--- config.mk ---
export PLATFORM = ihp-sg13g2
export DESIGN_NAME = lmc_r60
export DESIGN_NICKNAME = d
export VERILOG_FILES = /design/src/rtl/lmc_r60.sv
export SDC_FILE = /design/constraint.sdc
export NUM_CORES = 1
export LEC_CHECK = 0
export BUFFER_PORTS_ARGS = -buffer_cell sg13g2_buf_4
export CORE_UTILIZATION = 30
export CTS_CLUSTER_SIZE = 8
export DETAILED_ROUTE_END_ITERATION = 12
export SYNTH_ARGS = -nofsm -noshare
export SYNTH_HDL_FRONTEND = slang
export SYNTH_SLANG_ARGS = --single-unit
export TNS_END_PERCENT = 50
--- constraint.sdc ---
create_clock -name timer555 -period 2.05 [get_ports timer555]
set_clock_uncertainty 0.1 [all_clocks]
set_input_delay 0.205 -clock timer555 [delete_from_list [all_inputs] [get_ports timer555]]
set_output_delay 0.205 -clock timer555 [all_outputs]
set_load 0.05 [all_outputs]
--- src/rtl/lmc_r60.sv ---
// lmc_r60: Little-Man-Computer trainer core with a push-button loaded program RAM,
// an accumulator datapath and a LOAD/FETCH/EXEC/HALT sequencer.
//
// Ports:
//   timer555    - system clock, all state changes on the rising edge
//   reset_count - synchronous active-high reset (RAM contents are kept)
//   run         - 0 = load mode, 1 = run mode (level)
//   RAM_button  - load strobe; one write per sampled rising edge
//   data_in     - word written at `counter` in load mode
//   counter     - load address in LOAD, program counter otherwise
//   RAM_out     - combinational read of mem[counter]
//   Acc_out     - accumulator
//   carry       - carry of last ADD / borrow of last SUB
//   out_data    - value latched by OUT
//   out_valid   - one-cycle pulse after each OUT
//   halted      - high while in HALT
module lmc_r60 #(
    parameter int unsigned ADDR_WIDTH = 4,
    parameter int unsigned DATA_WIDTH = 8
) (
    input  logic                  timer555,
    input  logic                  reset_count,
    input  logic                  run,
    input  logic                  RAM_button,
    input  logic [DATA_WIDTH-1:0] data_in,
    output logic [ADDR_WIDTH-1:0] counter,
    output logic [DATA_WIDTH-1:0] RAM_out,
    output logic [DATA_WIDTH-1:0] Acc_out,
    output logic                  carry,
    output logic [DATA_WIDTH-1:0] out_data,
    output logic                  out_valid,
    output logic                  halted
);

    typedef enum logic [1:0] {StLoad, StFetch, StExec, StHalt} state_e;

    localparam logic [2:0] OpHlt = 3'd0;
    localparam logic [2:0] OpAdd = 3'd1;
    localparam logic [2:0] OpSub = 3'd2;
    localparam logic [2:0] OpSta = 3'd3;
    localparam logic [2:0] OpLda = 3'd4;
    localparam logic [2:0] OpBra = 3'd5;
    localparam logic [2:0] OpBrz = 3'd6;
    localparam logic [2:0] OpOut = 3'd7;

    logic [DATA_WIDTH-1:0] mem [2**ADDR_WIDTH];

    state_e                state_q, state_d;
    logic [ADDR_WIDTH-1:0] counter_q, counter_d;
    logic [DATA_WIDTH-1:0] acc_q, acc_d;
    logic                  carry_q, carry_d;
    logic [DATA_WIDTH-1:0] out_data_q, out_data_d;
    logic                  out_valid_q, out_valid_d;
    logic                  btn_q;
    // Only the opcode and operand address of the instruction word are kept;
    // the middle bits carry no meaning.
    logic [2:0]            ir_opc_q, ir_opc_d;
    logic [ADDR_WIDTH-1:0] ir_addr_q, ir_addr_d;

    logic                  mem_we;
    logic [ADDR_WIDTH-1:0] mem_waddr;
    logic [DATA_WIDTH-1:0] mem_wdata;
    logic [DATA_WIDTH-1:0] operand;

    assign RAM_out   = mem[counter_q];
    assign operand   = mem[ir_addr_q];
    assign counter   = counter_q;
    assign Acc_out   = acc_q;
    assign carry     = carry_q;
    assign out_data  = out_data_q;
    assign out_valid = out_valid_q;
    assign halted    = (state_q == StHalt);

    always_comb begin
        state_d     = state_q;
        counter_d   = counter_q;
        acc_d       = acc_q;
        carry_d     = carry_q;
        out_data_d  = out_data_q;
        out_valid_d = 1'b0;
        ir_opc_d    = ir_opc_q;
        ir_addr_d   = ir_addr_q;
        mem_we      = 1'b0;
        mem_waddr   = counter_q;
        mem_wdata   = data_in;

        unique case (state_q)
            StLoad: begin
                // Run wins over a simultaneous button edge.
                if (run) begin
                    state_d   = StFetch;
                    counter_d = '0;
                end else if (RAM_button && !btn_q) begin
                    mem_we    = 1'b1;
                    counter_d = counter_q + 1'b1;
                end
            end
            StFetch: begin
                if (!run) begin
                    state_d   = StLoad;
                    counter_d = '0;
                end else begin
                    ir_opc_d  = RAM_out[DATA_WIDTH-1 -: 3];
                    ir_addr_d = RAM_out[ADDR_WIDTH-1:0];
                    counter_d = counter_q + 1'b1;
                    state_d   = StExec;
                end
            end
            StExec: begin
                state_d = run ? StFetch : StLoad;
                unique case (ir_opc_q)
                    OpHlt: if (run) state_d = StHalt;
                    OpAdd: {carry_d, acc_d} = {1'b0, acc_q} + {1'b0, operand};
                    OpSub: begin
                        acc_d   = acc_q - operand;
                        carry_d = (operand > acc_q);
                    end
                    OpSta: begin
                        mem_we    = 1'b1;
                        mem_waddr = ir_addr_q;
                        mem_wdata = acc_q;
                    end
                    OpLda: acc_d = operand;
                    OpBra: counter_d = ir_addr_q;
                    OpBrz: if (acc_q == '0) counter_d = ir_addr_q;
                    OpOut: begin
                        out_data_d  = acc_q;
                        out_valid_d = 1'b1;
                    end
                    default: ;
                endcase
                // The instruction completes, but a dropped run returns to load mode.
                if (!run) counter_d = '0;
            end
            StHalt: begin
                if (!run) begin
                    state_d   = StLoad;
                    counter_d = '0;
                end
            end
            default: state_d = StLoad;
        endcase
    end

    always_ff @(posedge timer555) begin
        if (reset_count) begin
            state_q     <= StLoad;
            counter_q   <= '0;
            acc_q       <= '0;
            carry_q     <= 1'b0;
            out_data_q  <= '0;
            out_valid_q <= 1'b0;
            ir_opc_q    <= '0;
            ir_addr_q   <= '0;
            btn_q       <= 1'b0;
        end else begin
            state_q     <= state_d;
            counter_q   <= counter_d;
            acc_q       <= acc_d;
            carry_q     <= carry_d;
            out_data_q  <= out_data_d;
            out_valid_q <= out_valid_d;
            ir_opc_q    <= ir_opc_d;
            ir_addr_q   <= ir_addr_d;
            btn_q       <= RAM_button;
        end
    end

    // RAM is never cleared; reset only blocks a write in its own cycle.
    always_ff @(posedge timer555) begin
        if (mem_we && !reset_count) begin
            mem[mem_waddr] <= mem_wdata;
        end
    end

endmodule

; ---- Word-level counts from Yosys, hierarchy flattened
; Memories as Yosys holds them, arrays and structs flattened. A register that Yosys moved wholly into a read port is not among the register bits.
; Index checks and enable logic that the tools add are counted.
[totals]
ram_bits = 128
mem_count = 1
wordCells = 78
register_bits = 32
in_bits = 12
output_inout_bits = 31
[memory_table]
columns = name, words, width, rd, rd_clocked_by_memory_dff, wr, line
row1 = mem, 16, 8, 2, 2, 1, 46  ; logic [DATA_WIDTH-1:0] mem [2**ADDR_WIDTH];
[op_classes]
n_mux = 32
bitwise = 1
add_sub_neg = 3
n_eq_ne = 15
order_cmp = 1
n_reduce_logical = 16
[op_table]
columns = op, n
row1 = 2-to-1 mux 4 bit, 12
row2 = one-hot mux 8 bit (3 select lines), 1
row3 = 2-to-1 mux 8 bit, 2
row4 = one-hot mux 4 bit (4 select lines), 1
row5 = == test 3 bit (second input constant), 4
row6 = 2-to-1 mux 2 bit, 5
row7 = AND reduction 2 bit, 5
row8 = adder 8 x 8 -> 9 bit, 1
row9 = greater-than comparator 8 bit, 1
row10 = logical NOT 8 bit, 1
row11 = one-hot mux 2 bit (4 select lines), 1
row12 = one-hot mux 4 bit (2 select lines), 1
row13 = subtractor 8 bit, 1
row14 = 2-to-1 mux 1 bit, 7
row15 = == test 3 x 2 -> 1 bit (second input constant), 2
row16 = adder 4 x 1 -> 4 bit (second input constant), 1
row17 = == test 2 bit (second input constant), 2
row18 = inequality test 2 bit (second input constant), 2
row19 = inequality test 4 x 2 -> 1 bit (second input constant), 1
row20 = inequality test 4 bit (second input constant), 1
row21 = one-hot mux 1 bit (2 select lines), 2
row22 = AND reduction 4 bit, 1
row23 = == test 3 x 1 -> 1 bit (second input constant), 1
row24 = logical NOT 3 bit, 1
row25 = 9 further kinds, 11

; ---- Longest topological paths before layout
; Gate-level depths: netlist of run 1.
[logic_depth]
ltp_word = 8
depth_mapped = 14
ltp_nobuf = 10

; ---- Least setup slack after synthesis of run 1
; Ideal clock, no wire load.
[synth_timing]
path_type = register -> register
start = reg (tool-made name)
end = reg acc_q[7] (netlist: Acc_out[7])
t_required_ns = 1.812
setup_ns = 0.138
n_path_buf = 2
arrival_time_ns = 1.756
slack_ns = 0.055
period_less_slack_ns = 1.995
stages_incl_launch_ff = 13
path_cell_list = dfrbpq_1 > buf_8 > mux2_1 > mux4_1 > mux2_2 > and4_1 > buf_2 > or4_1 > a221oi_1 > or3_1 > a221oi_1 > mux2_1 > a221oi_1
[synth_lines]
columns = element, line
row1 = to (signal assigned), 149  ; acc_q <= '0;
row2 = to (signal assigned), 159  ; acc_q <= acc_d;
row3 = to (decl), 50  ; logic [DATA_WIDTH-1:0] acc_q, acc_d;

==> results.py, run 1 <==
metrics = {
    "global_route": {
        "groute.usage.overall_pct": 6.271,
        "grt_pass1_wl_mm": 54.66,
        "antenna_found_initial": 0,
        "overflow": 0,
        "grt_max_degree": 17,
        "grt_pass1_vias": 7393,
    },
    "detailed_routing": {
        "ant_nets": 0,
        "metal2Wirelength_mm": 19.17,
        "wirelength_mm": 36.13,
        "metal3_length_mm": 16.14,
        "wl_per_cell_um": 32.03,
        "drtIter0Drc": 370,
        "vias": 7015,
        "via_per_inst": 6.219,
        "wl_metal4_um": 817,
        "drc_errors": 0,
        "dr.pass1.iters": 4,
    },
    "setup_path": {
        "criticalPathCategory": "reg -> reg",
        "cp.arrival_ns": 2.22,
        "cp_max_fo": 5,
        "worst_setup_path_end_kind": "flip-flop",
        "r2r-end": "Acc_out[7]",
        "r2r_cells": 12,
        "reg2reg_setup_slack_ns": -0.03,
        "required_ns": 2.18,
        "crit_path_start_kind": "flip-flop",
    },
    "place": {
        "dp_hpwl_mm": 27.15,
        "io_buffer_count": 42,
        "dp_cells": 1058,
        "place.gp.congestion": 0.4526,
    },
    "cts": {
        "numCtsBuffers": 49,
        "clockBufferDepth": 3,
        "root_buffer": "buf_8",
        "htreeDepth": 5,
        "cts_sinks": 168,
        "clk_pin_slew_worst_paths_ns": 0.03,
        "cts_tree": "built",
        "clk_latency_ns": 0.39,
    },
    "synth": {
        "synth_area_um2": 17710,
        "ys_seq_area_share_pct": 46.48,
        "synthFlopType": "dfrbpq_1",
        "synth_area_leaders": "dfrbpq_1, mux4_1, mux2_1, nand2_1, buf_1",
        "synth.distinct_cells": 35,
        "synth_area_per_cell_um2": 21.97,
        "yosysTopAreaCell": "dfrbpq_1",
        "synth_warnings": 1,
        "syn-instance-count": 806,
        "synth_top_area_share_pct": 46.48,
        "synth-seq-cells": 168,
    },
    "layout": {
        "final_nets": 1134,
        "drive_gt1_share_pct": 13.12,
        "layoutNonFillerInstCount": 1128,
        "antenna_cells": 0,
        "final_util_pct": 37.50,
        "area_growth_pct": 22.24,
        "fillers": 3513,
    },
    "worst_hold_path": {
        "hold_start": "reset_count",
        "min_path_type": "in -> reg",
        "hold-path-cell-count": 3,
        "hold_path_end": "out_data[6]",
    },
    "timing": {
        "maxSlewViolCount": 0,
        "worst_pin_slew_ns": 0.4190,
        "hold_violations": 0,
        "fin_crit_ns": 2.083,
        "max_slew_margin_pct": 83.29,
        "clock.fmax_ghz": 0.4800,
        "finalCritPeriodShare_pct": 101.6,
        "drv_fanout": 1,
        "setup_viol": 4,
        "fin_ws_ns": -0.03339,
        "grt_setup_unrepaired": "true",
    },
    "die": {
        "start_util_pct": 30.68,
        "core.rowCount": 63,
        "nWellTaps": 0,
        "io_pins": 43,
        "coreArea_um2": 57730,
        "dieHeight_um": 278.0,
        "floorplan.die_area_um2": 77260,
        "die_w_um": 278.0,
    },
    "power": {
        "power_w": 0.009430,
        "power.density_nw_per_um2": 435.6,
        "vdd_drop_max_mv": 3.771,
        "leakagePower_nw": 2393,
    },
    "status": {
        "violations": "fanout limit, setup timing",
        "status": "complete, but fails checks",
    },
    "run": {
        "cap_violations": 0,
    },
}
==> worst max path at each step <==
stage                      end  cells past startpoint  startpoint
floorplan           Acc_out[7]                     12   flip-flop
global placement    Acc_out[5]                     12   flip-flop
detailed placement  Acc_out[5]                     12   flip-flop
CTS                      carry                     13   flip-flop
global route        Acc_out[7]                     12   flip-flop
finish              Acc_out[7]                     12   flip-flop
==> per-stage QoR <==
stage	instance area, um2	setup TNS [ns]	hold slack, ns	worst slack [ns]
finish	21650	-0.08782	0.05281	-0.03339
global route	21650	-0.9576	0.04271	-0.1852
CTS	21550	-0.1323	0.03583	-0.04676
detailed placement	19940	-0.2654	0.1925	-0.08016
global placement	19940	-0.1070	0.1892	-0.03549
floorplan	18920	0	0.1951	0.05533
==> Yosys cell counts, types with 4 or more instances <==
master    number
dfrbpq_1     168
mux2_1       156
mux4_1        76
nand2_1       65
buf_1         63
a21oi_1       38
nor2_1        33
o21ai_1       25
inv_1         19
a221oi_1      14
buf_2         14
nor2b_1       14
nand2b_1      13
nand3_1       13
xnor2_1       13
and2_1        12
nor3_1        11
or2_1          9
buf_8          7
a22oi_1        6
a21o_1         5
buf_4          5
nor4_1         4
or3_1          4
==> logic make-up (layout without fill, tap and decap cells) <==
| logic type | after synthesis | after routing | synth area share [%] |
|---|---|---|---|
| muxes | 233 | 233 | 32.45 |
| DFF | 168 | 168 | 46.48 |
| buffers and inverters | 110 | 265 | 5.523 |
| other | 1 | 168 | 0.04098 |
| AOI/OAI and AO/OA | 90 | 90 | 5.265 |
| xor gates and xnor gates | 13 | 13 | 1.066 |
| and+or+nand+nor | 191 | 191 | 9.180 |
==> state kept, by name, indices dropped and copies added (netlist names), named ones only <==
register / flops
carry: 1
out_valid: 1
mem: 128
out_data: 8
ir_opc_q: 3
Acc_out: 8
counter: 4
state_q: 2
btn_q: 1
ir_addr_q: 4
==> cells in the final DEF, fill, tap and decap left out, types with 25 or more instances in the layout <==
cell / Yosys / layout
tiehi: 1 / 168
buf_8: 7 / 46
inv_1: 19 / 26
mux2_1: 156 / 154
buf_1: 63 / 103
o21ai_1: 25 / 25
buf_4: 5 / 54
mux4_1: 76 / 76
nor2_1: 33 / 32
a21oi_1: 38 / 37
nand2_1: 65 / 65
dfrbpq_1: 168 / 163
==> routing by layer <==
metal | track usage (%) | part of all wire, %
Metal2 | 15.43 | 53
Metal3 | 10.12 | 45
Metal4 | 0.03347 | 2.3
Metal5 | 0 | 0.014
==> critical path, stage by stage, from the launching register on <==
cell and delay, ns:
dfrbpq_2 0.20, buf_8 0.09, mux4_1 0.20, mux2_1 0.12
mux2_2 0.15, buf_1 0.09, inv_1 0.05, a21o_1 0.11
o21ai_1 0.17, a221oi_1 0.12, a221oi_1 0.20, mux2_1 0.21
a221oi_1 0.11
==> timing repair <==
action                                 in CTS  in global routing
endpoints found under the hold margin       3                  0
setup buffers                               0                 11
gates resized for setup                    11                  5
hold buffers                                2                  0
setup endpoints to repair                  12                108
pin swaps                                   9                 12
==> cell type report <==
| class | instances | area, um2 | share of cell area, % |
|---|---|---|---|
| clock inverters | 8 | 43.55 | 0.2012 |
| multi-input cells | 527 | 8513 | 39.33 |
| inverters | 20 | 112.5 | 0.5197 |
| flip-flops and latches | 168 | 8239 | 38.06 |
| repair buffers | 188 | 2016 | 9.312 |
| tie cells | 168 | 1219 | 5.632 |
| clock buffers | 49 | 1504 | 6.948 |
==> where the power goes <==
group	internal (W)	switching, W	total (W)
Clock	0.00233	0.00111	0.00344
Sequential	0.00462	0.0000734	0.00469
Combinational	0.000652	0.000649	0.00130
No activity file was read; power rests on OpenSTA's default activity.
==> run 2, diff against run 1 <==
--- a/config.mk
+++ b/config.mk
@@ -5,10 +5,12 @@
 export SDC_FILE = /design/constraint.sdc
 export NUM_CORES = 1
 export LEC_CHECK = 0
+export ABC_AREA = 1
 export BUFFER_PORTS_ARGS = -buffer_cell sg13g2_buf_4
 export CORE_UTILIZATION = 30
 export CTS_CLUSTER_SIZE = 8
 export DETAILED_ROUTE_END_ITERATION = 12
+export GPL_TIMING_DRIVEN = 1
 export SYNTH_ARGS = -nofsm -noshare
 export SYNTH_HDL_FRONTEND = slang
 export SYNTH_SLANG_ARGS = --single-unit
==> results.py, run 2 <==
metrics = {
    "die": {
        "core.rowCount": 64,
        "coreArea_um2": 59450,
        "dieHeight_um": 281.4,
        "start_util_pct": 30.63,
        "floorplan.die_area_um2": 79170,
        "die_w_um": 281.4,
        "nWellTaps": 0,
        "io_pins": 43,
    },
    "global_route": {
        "grtUsagemetal2_pct": 16.69,
        "antenna_found_initial": 0,
        "metal4_usage_pct": 0.2108,
        "grtUsagemetal3_pct": 11.12,
        "overflow": 0,
        "grt_max_degree": 17,
        "groute.usage.overall_pct": 6.863,
        "grt_pass1_vias": 9642,
        "grt_busiest_layer": "Metal2",
        "grt_pass1_wl_mm": 64.63,
    },
    "timing": {
        "max_slew_margin_pct": 79.64,
        "setup_viol": 1,
        "grt_setup_unrepaired": "true",
        "fin_ws_ns": -0.02292,
        "holdWs_ns": 0.09818,
        "maxSlewViolCount": 0,
        "finalCritPeriodShare_pct": 101.1,
        "hold_violations": 0,
        "worst_pin_slew_ns": 0.5106,
        "fin_crit_ns": 2.073,
        "fin_setup_tns_ns": -0.02292,
        "drv_fanout": 1,
        "clock.fmax_ghz": 0.4824,
    },
    "layout": {
        "layout_commonest_cell": "o21ai_1",
        "largest_register": "mem",
        "finalInstanceArea_um2": 22280,
        "area_growth_pct": 22.36,
        "antenna_cells": 0,
        "largest_reg_flops": 128,
        "drive_gt1_share_pct": 15.49,
        "fillers": 3855,
        "final_cell_mix": "o21ai_1, nand2_1, tiehi",
        "final_nets": 1659,
    },
    "synth": {
        "synth_area_leaders": "dfrbpq_1, o21ai_1, nand2_1, a21oi_1, nand3_1",
        "yosysTopAreaCell": "dfrbpq_1",
        "synthFlopType": "dfrbpq_1",
        "synth_comb_area_leader": "compound AO/OA/AOI/OAI gates",
        "synth_top_area_share_pct": 45.20,
        "ys_seq_area_share_pct": 45.20,
        "yosys.area_share.simple_pct": 21.54,
        "synth_area_um2": 18210,
        "synth_xor_area_share_pct": 0.4783,
        "synth_area_per_cell_um2": 14.14,
        "synth-seq-cells": 168,
        "synth_warnings": 1,
        "synth_compound_area_share_pct": 22.14,
        "synth_mux_area_share_pct": 0,
        "synthTopCellsByCount": "o21ai_1, nand2_1, dfrbpq_1, a21oi_1, nand3_1",
        "synth.distinct_cells": 35,
        "syn-instance-count": 1288,
        "yosysMostFrequentCell": "o21ai_1",
    },
    "detailed_routing": {
        "metal2Wirelength_mm": 21.38,
        "wl_metal4_mm": 2.093,
        "drc_errors": 0,
        "wl_per_cell_um": 25.37,
        "drtIter0Drc": 515,
        "via_per_inst": 5.947,
        "ant_nets": 0,
        "dr.pass1.iters": 5,
        "vias": 9831,
        "metal3_length_mm": 18.43,
        "wirelength_mm": 41.94,
    },
    "power": {
        "vdd_drop_max_mv": 7.893,
        "power_w": 0.009816,
        "leakagePower_nw": 2430,
        "power.density_nw_per_um2": 440.6,
    },
    "place": {
        "io_buffer_count": 42,
        "dp_worst_setup_slack_ns": 0.005513,
        "place.gp.congestion": 0.4865,
        "placed_area_um2": 20180,
        "dp_hpwl_mm": 32.97,
    },
    "cts": {
        "htreeDepth": 5,
        "numCtsBuffers": 49,
        "cts_tree": "built",
        "clk_pin_slew_worst_paths_ns": 0.03,
        "clockBufferDepth": 3,
        "clk_latency_ns": 0.38,
        "root_buffer": "buf_8",
        "cts_sinks": 168,
    },
    "setup_path": {
        "path_delay_family": "simple AND/OR/NAND/NOR gates",
        "required_ns": 2.22,
        "cp.arrival_ns": 2.24,
        "slowest_delay_ns": 0.20,
        "cp_max_fo": 8,
        "cp_slowest_cell": "dfrbpq_2",
        "cp_common_cell": "nand2_2",
        "cp_cell_sequence": "buf_8, inv_16, buf_16, nand2_2, nand3_1, nand3_1, nand3_1, nand3_1, o21ai_1, nand2_2, nand2_2, nand2_2, nand2_2, nand2_2, nand2_2, nand2_2, nand2_2, nand2_2, nand2_2, nand2_2, nor2b_1, nor3_2, nor2b_2",
        "worst_setup_path_end_kind": "flip-flop",
        "cp_num_buf_inv": 3,
        "crit_path_start_kind": "flip-flop",
        "criticalPathCategory": "reg -> reg",
    },
    "status": {
        "status": "complete, but fails checks",
        "violations": "fanout limit, setup timing",
    },
    "worst_hold_path": {
        "min_path_type": "in -> reg",
    },
    "run": {
        "cap_violations": 0,
    },
}
-- run 2: metal layers --
metal   vias up  part of all wire [%]
Metal1     4992                     -
Metal5        -                 0.098
Metal4        7                   5.0
Metal3      345                    44
Metal2     4487                    51
-- run 2: metrics by stage --
| stage | utilization (%) | cells |
|---|---|---|
| after floorplan | - | 1455 |
| after global placement | 33.94 | 1570 |
| after detailed placement | 33.94 | 1570 |
| after CTS | 36.68 | 1630 |
| after global routing | 37.48 | 1653 |
| final | 37.48 | 1653 |
-- run 2: repair_timing --
item                                    4_1_cts  5_1_grt
setup buffers                                 0       23
gates resized for setup                      12       73
hold buffers                                  3        0
pin swaps                                     0       21
hold endpoints to repair                      6        0
endpoints found under the setup margin        8      132
-- run 2: worst paths after layout --
path                                     to  depth (start not counted)  slack, ns        start
worst max-delay path             Acc_out[7]                         23      -0.02    flip-flop
worst min-delay path              mem[8][5]                          3        0.1   data_in[5]
worst max register to register   Acc_out[7]                         23      -0.02    flip-flop
worst min register to register  out_data[0]                          2       0.19  out_data[0]
-- run 2: kinds of logic (layout without fill, tap and decap cells) --
| group | Yosys count | after routing |
|---|---|---|
| AOI/OAI and AO/OA | 434 | 434 |
| and+or+nand+nor | 477 | 477 |
| buffers and inverters | 202 | 400 |
| xor gates and xnor gates | 6 | 6 |
| DFF | 168 | 168 |
| other | 1 | 168 |
-- run 2: tightest hold or removal path: stages --
cell	delay (ns)
buf_4	0.06
a21oi_1	0.14
o21ai_1	0.11
-- run 2: where the power goes --
| group | internal, W | switching (W) |
|---|---|---|
| combinational | 0.000538 | 0.000893 |
| sequential | 0.00479 | 0.000154 |
| clock | 0.00233 | 0.00111 |
| total | 0.00765 | 0.00216 |
-- run 2: cell type report --
class / count / area (um2) / share of cell area [%]
Clock buffer: 49 / 1504 / 6.751
Clock inverter: 8 / 43.55 / 0.1954
Inverter: 112 / 662.3 / 2.972
Multi-Input combinational cell: 917 / 8148 / 36.57
Sequential cell: 168 / 8236 / 36.96
Tie cell: 168 / 1219 / 5.472
Timing Repair Buffer: 231 / 2468 / 11.07
==> run 3, diff against run 2 <==
--- a/config.mk
+++ b/config.mk
@@ -7,10 +7,12 @@
 export LEC_CHECK = 0
 export ABC_AREA = 1
 export BUFFER_PORTS_ARGS = -buffer_cell sg13g2_buf_4
-export CORE_UTILIZATION = 30
+export CORE_UTILIZATION = 40
 export CTS_CLUSTER_SIZE = 8
 export DETAILED_ROUTE_END_ITERATION = 12
 export GPL_TIMING_DRIVEN = 1
+export RECOVER_POWER = 100
+export SLEW_MARGIN = 25
 export SYNTH_ARGS = -nofsm -noshare
 export SYNTH_HDL_FRONTEND = slang
 export SYNTH_SLANG_ARGS = --single-unit
==> results.py, run 3 (synthesis results as in run 2) <==
metrics = {
    "status": {
        "status": "complete, but fails checks",
        "violations": "fanout limit",
    },
    "global_route": {
        "grt_pass1_vias": 9471,
        "groute.usage.overall_pct": 8.972,
        "grt_max_degree": 17,
        "antenna_found_initial": 0,
        "grt_pass1_wl_mm": 64.27,
        "overflow": 0,
    },
    "cts": {
        "cts_tree": "built",
        "htreeDepth": 5,
        "numCtsBuffers": 49,
        "clk_latency_ns": 0.38,
        "cts_sinks": 168,
        "clk_pin_slew_worst_paths_ns": 0.03,
        "root_buffer": "buf_8",
        "clockBufferDepth": 3,
    },
    "setup_path": {
        "crit_path_start_kind": "flip-flop",
        "r2r_cells": 23,
        "cp_slowest_cell": "dfrbpq_2",
        "cp_common_cell": "nand2_2",
        "cp_cell_sequence": "buf_8, inv_16, buf_4, nand2_1, nand3_1, nand3_1, nand3_1, nand3_1, o21ai_1, nand2_2, nand2_2, nand2_2, nand2_2, nand2_2, nand2_2, nand2_2, nand2_2, nand2_2, nand2_2, nand2_2, nor2b_2, nor3_2, nor2b_2",
        "criticalPathCategory": "reg -> reg",
        "cp.arrival_ns": 2.20,
        "cp_max_fo": 8,
        "slowest_delay_ns": 0.19,
        "required_ns": 2.21,
        "worst_setup_path_end_kind": "flip-flop",
    },
    "worst_hold_path": {
        "hold-path-cell-count": 4,
        "min_path_type": "in -> reg",
    },
    "detailed_routing": {
        "drc_errors": 0,
        "metal3_length_mm": 19.17,
        "via_per_inst": 5.949,
        "ant_nets": 0,
        "wl_metal4_mm": 1.929,
        "metal2Wirelength_mm": 20.94,
        "vias": 9858,
        "wl_per_cell_um": 25.38,
        "dr.pass1.iters": 5,
        "drtIter0Drc": 721,
        "wirelength_mm": 42.05,
    },
    "die": {
        "die_w_um": 248.4,
        "start_util_pct": 40.45,
        "core.rowCount": 56,
        "io_pins": 43,
        "coreArea_um2": 45010,
        "nWellTaps": 0,
        "dieHeight_um": 248.4,
        "floorplan.die_area_um2": 61680,
    },
    "place": {
        "io_buffer_count": 42,
        "dp_cells": 1585,
        "dp_hpwl_mm": 33.02,
        "place.gp.congestion": 0.5060,
    },
    "timing": {
        "worst_pin_slew_ns": 0.4541,
        "maxSlewViolCount": 0,
        "hold_violations": 0,
        "fin_crit_ns": 2.040,
        "fin_setup_tns_ns": 0,
        "finalCritPeriodShare_pct": 99.50,
        "grt_setup_unrepaired": "true",
        "drv_fanout": 1,
        "max_slew_margin_pct": 81.89,
        "clock.fmax_ghz": 0.4903,
        "setup_viol": 0,
    },
    "run": {
        "cap_violations": 0,
    },
    "layout": {
        "layoutNonFillerInstCount": 1657,
        "area_growth_pct": 20.96,
        "fillers": 2757,
        "final_nets": 1663,
        "antenna_cells": 0,
        "final_cell_mix": "o21ai_1, nand2_1, tiehi",
        "largest_reg_flops": 128,
        "layout_commonest_cell": "o21ai_1",
        "drive_gt1_share_pct": 13.82,
        "largest_register": "mem",
    },
    "power": {
        "vdd_drop_max_mv": 9.408,
        "power_w": 0.009820,
        "power.density_nw_per_um2": 445.8,
        "leakagePower_nw": 1533,
    },
}
## run 3: power by group
group / total, W / internal [W] / switching, W
clock: 0.00345 / 0.00233 / 0.00112
sequential: 0.00493 / 0.00479 / 0.000145
combinational: 0.00143 / 0.000523 / 0.000910
## run 3: worst paths after layout
kind	from	end	slack, ns
max reg2reg	flip-flop	Acc_out[7]	0.01
max	flip-flop	Acc_out[7]	0.01
min reg2reg	out_data[7]	out_data[7]	0.18
min	reset_count	out_data[7]	0.03
## run 3: critical path: cells and delay by family (launching register included)
kind                   cells  cell delay, ns
buffers and inverters      3            0.25
AND/OR/NAND/NOR           19            1.22
flip-flops                 1            0.19
AO/OA/AOI/OAI              1            0.17
## run 3: timing repair
| action | CTS | global route |
|---|---|---|
| pin swaps | 0 | 25 |
| cloned | 0 | 0 |
| setup buffers | 0 | 13 |
| gates resized for setup | 4 | 57 |
| endpoints found under the setup margin | 5 | 67 |
| hold endpoints to repair | 3 | 0 |
| hold buffers | 2 | 0 |
## run 3: through the flow
stage	setup WS, ns	util (%)	hold WS (ns)	area [um2]
2_1_floorplan	0.2310	-	0.1678	19420
3_3_place_gp	0.07581	45.01	0.1788	20260
3_5_place_dp	0.008545	45.01	0.1811	20260
4_1_cts	-0.007176	48.54	0.01032	21850
5_1_grt	-0.1393	48.94	0.009776	22030
6_report	0.01031	48.94	0.02528	22030
## run 3: layer usage
metal,track usage (%),share of wire [%],vias to the layer above
Metal3,14.83,46,316
Metal4,0.2753,4.6,7
Metal1,-,-,5013
Metal2,21.44,50,4522
Metal5,0,0.043,-
## run 3: layout make-up
type	instances	area (um2)	share of cell area, %
timing repair buffer	235	2275	10.33
sequential	168	8236	37.39
clock inverter	8	43.55	0.1977
inverter	112	656.8	2.982
tie	168	1219	5.535
multi-input combinational	917	8092	36.74
clock buffer	49	1504	6.829
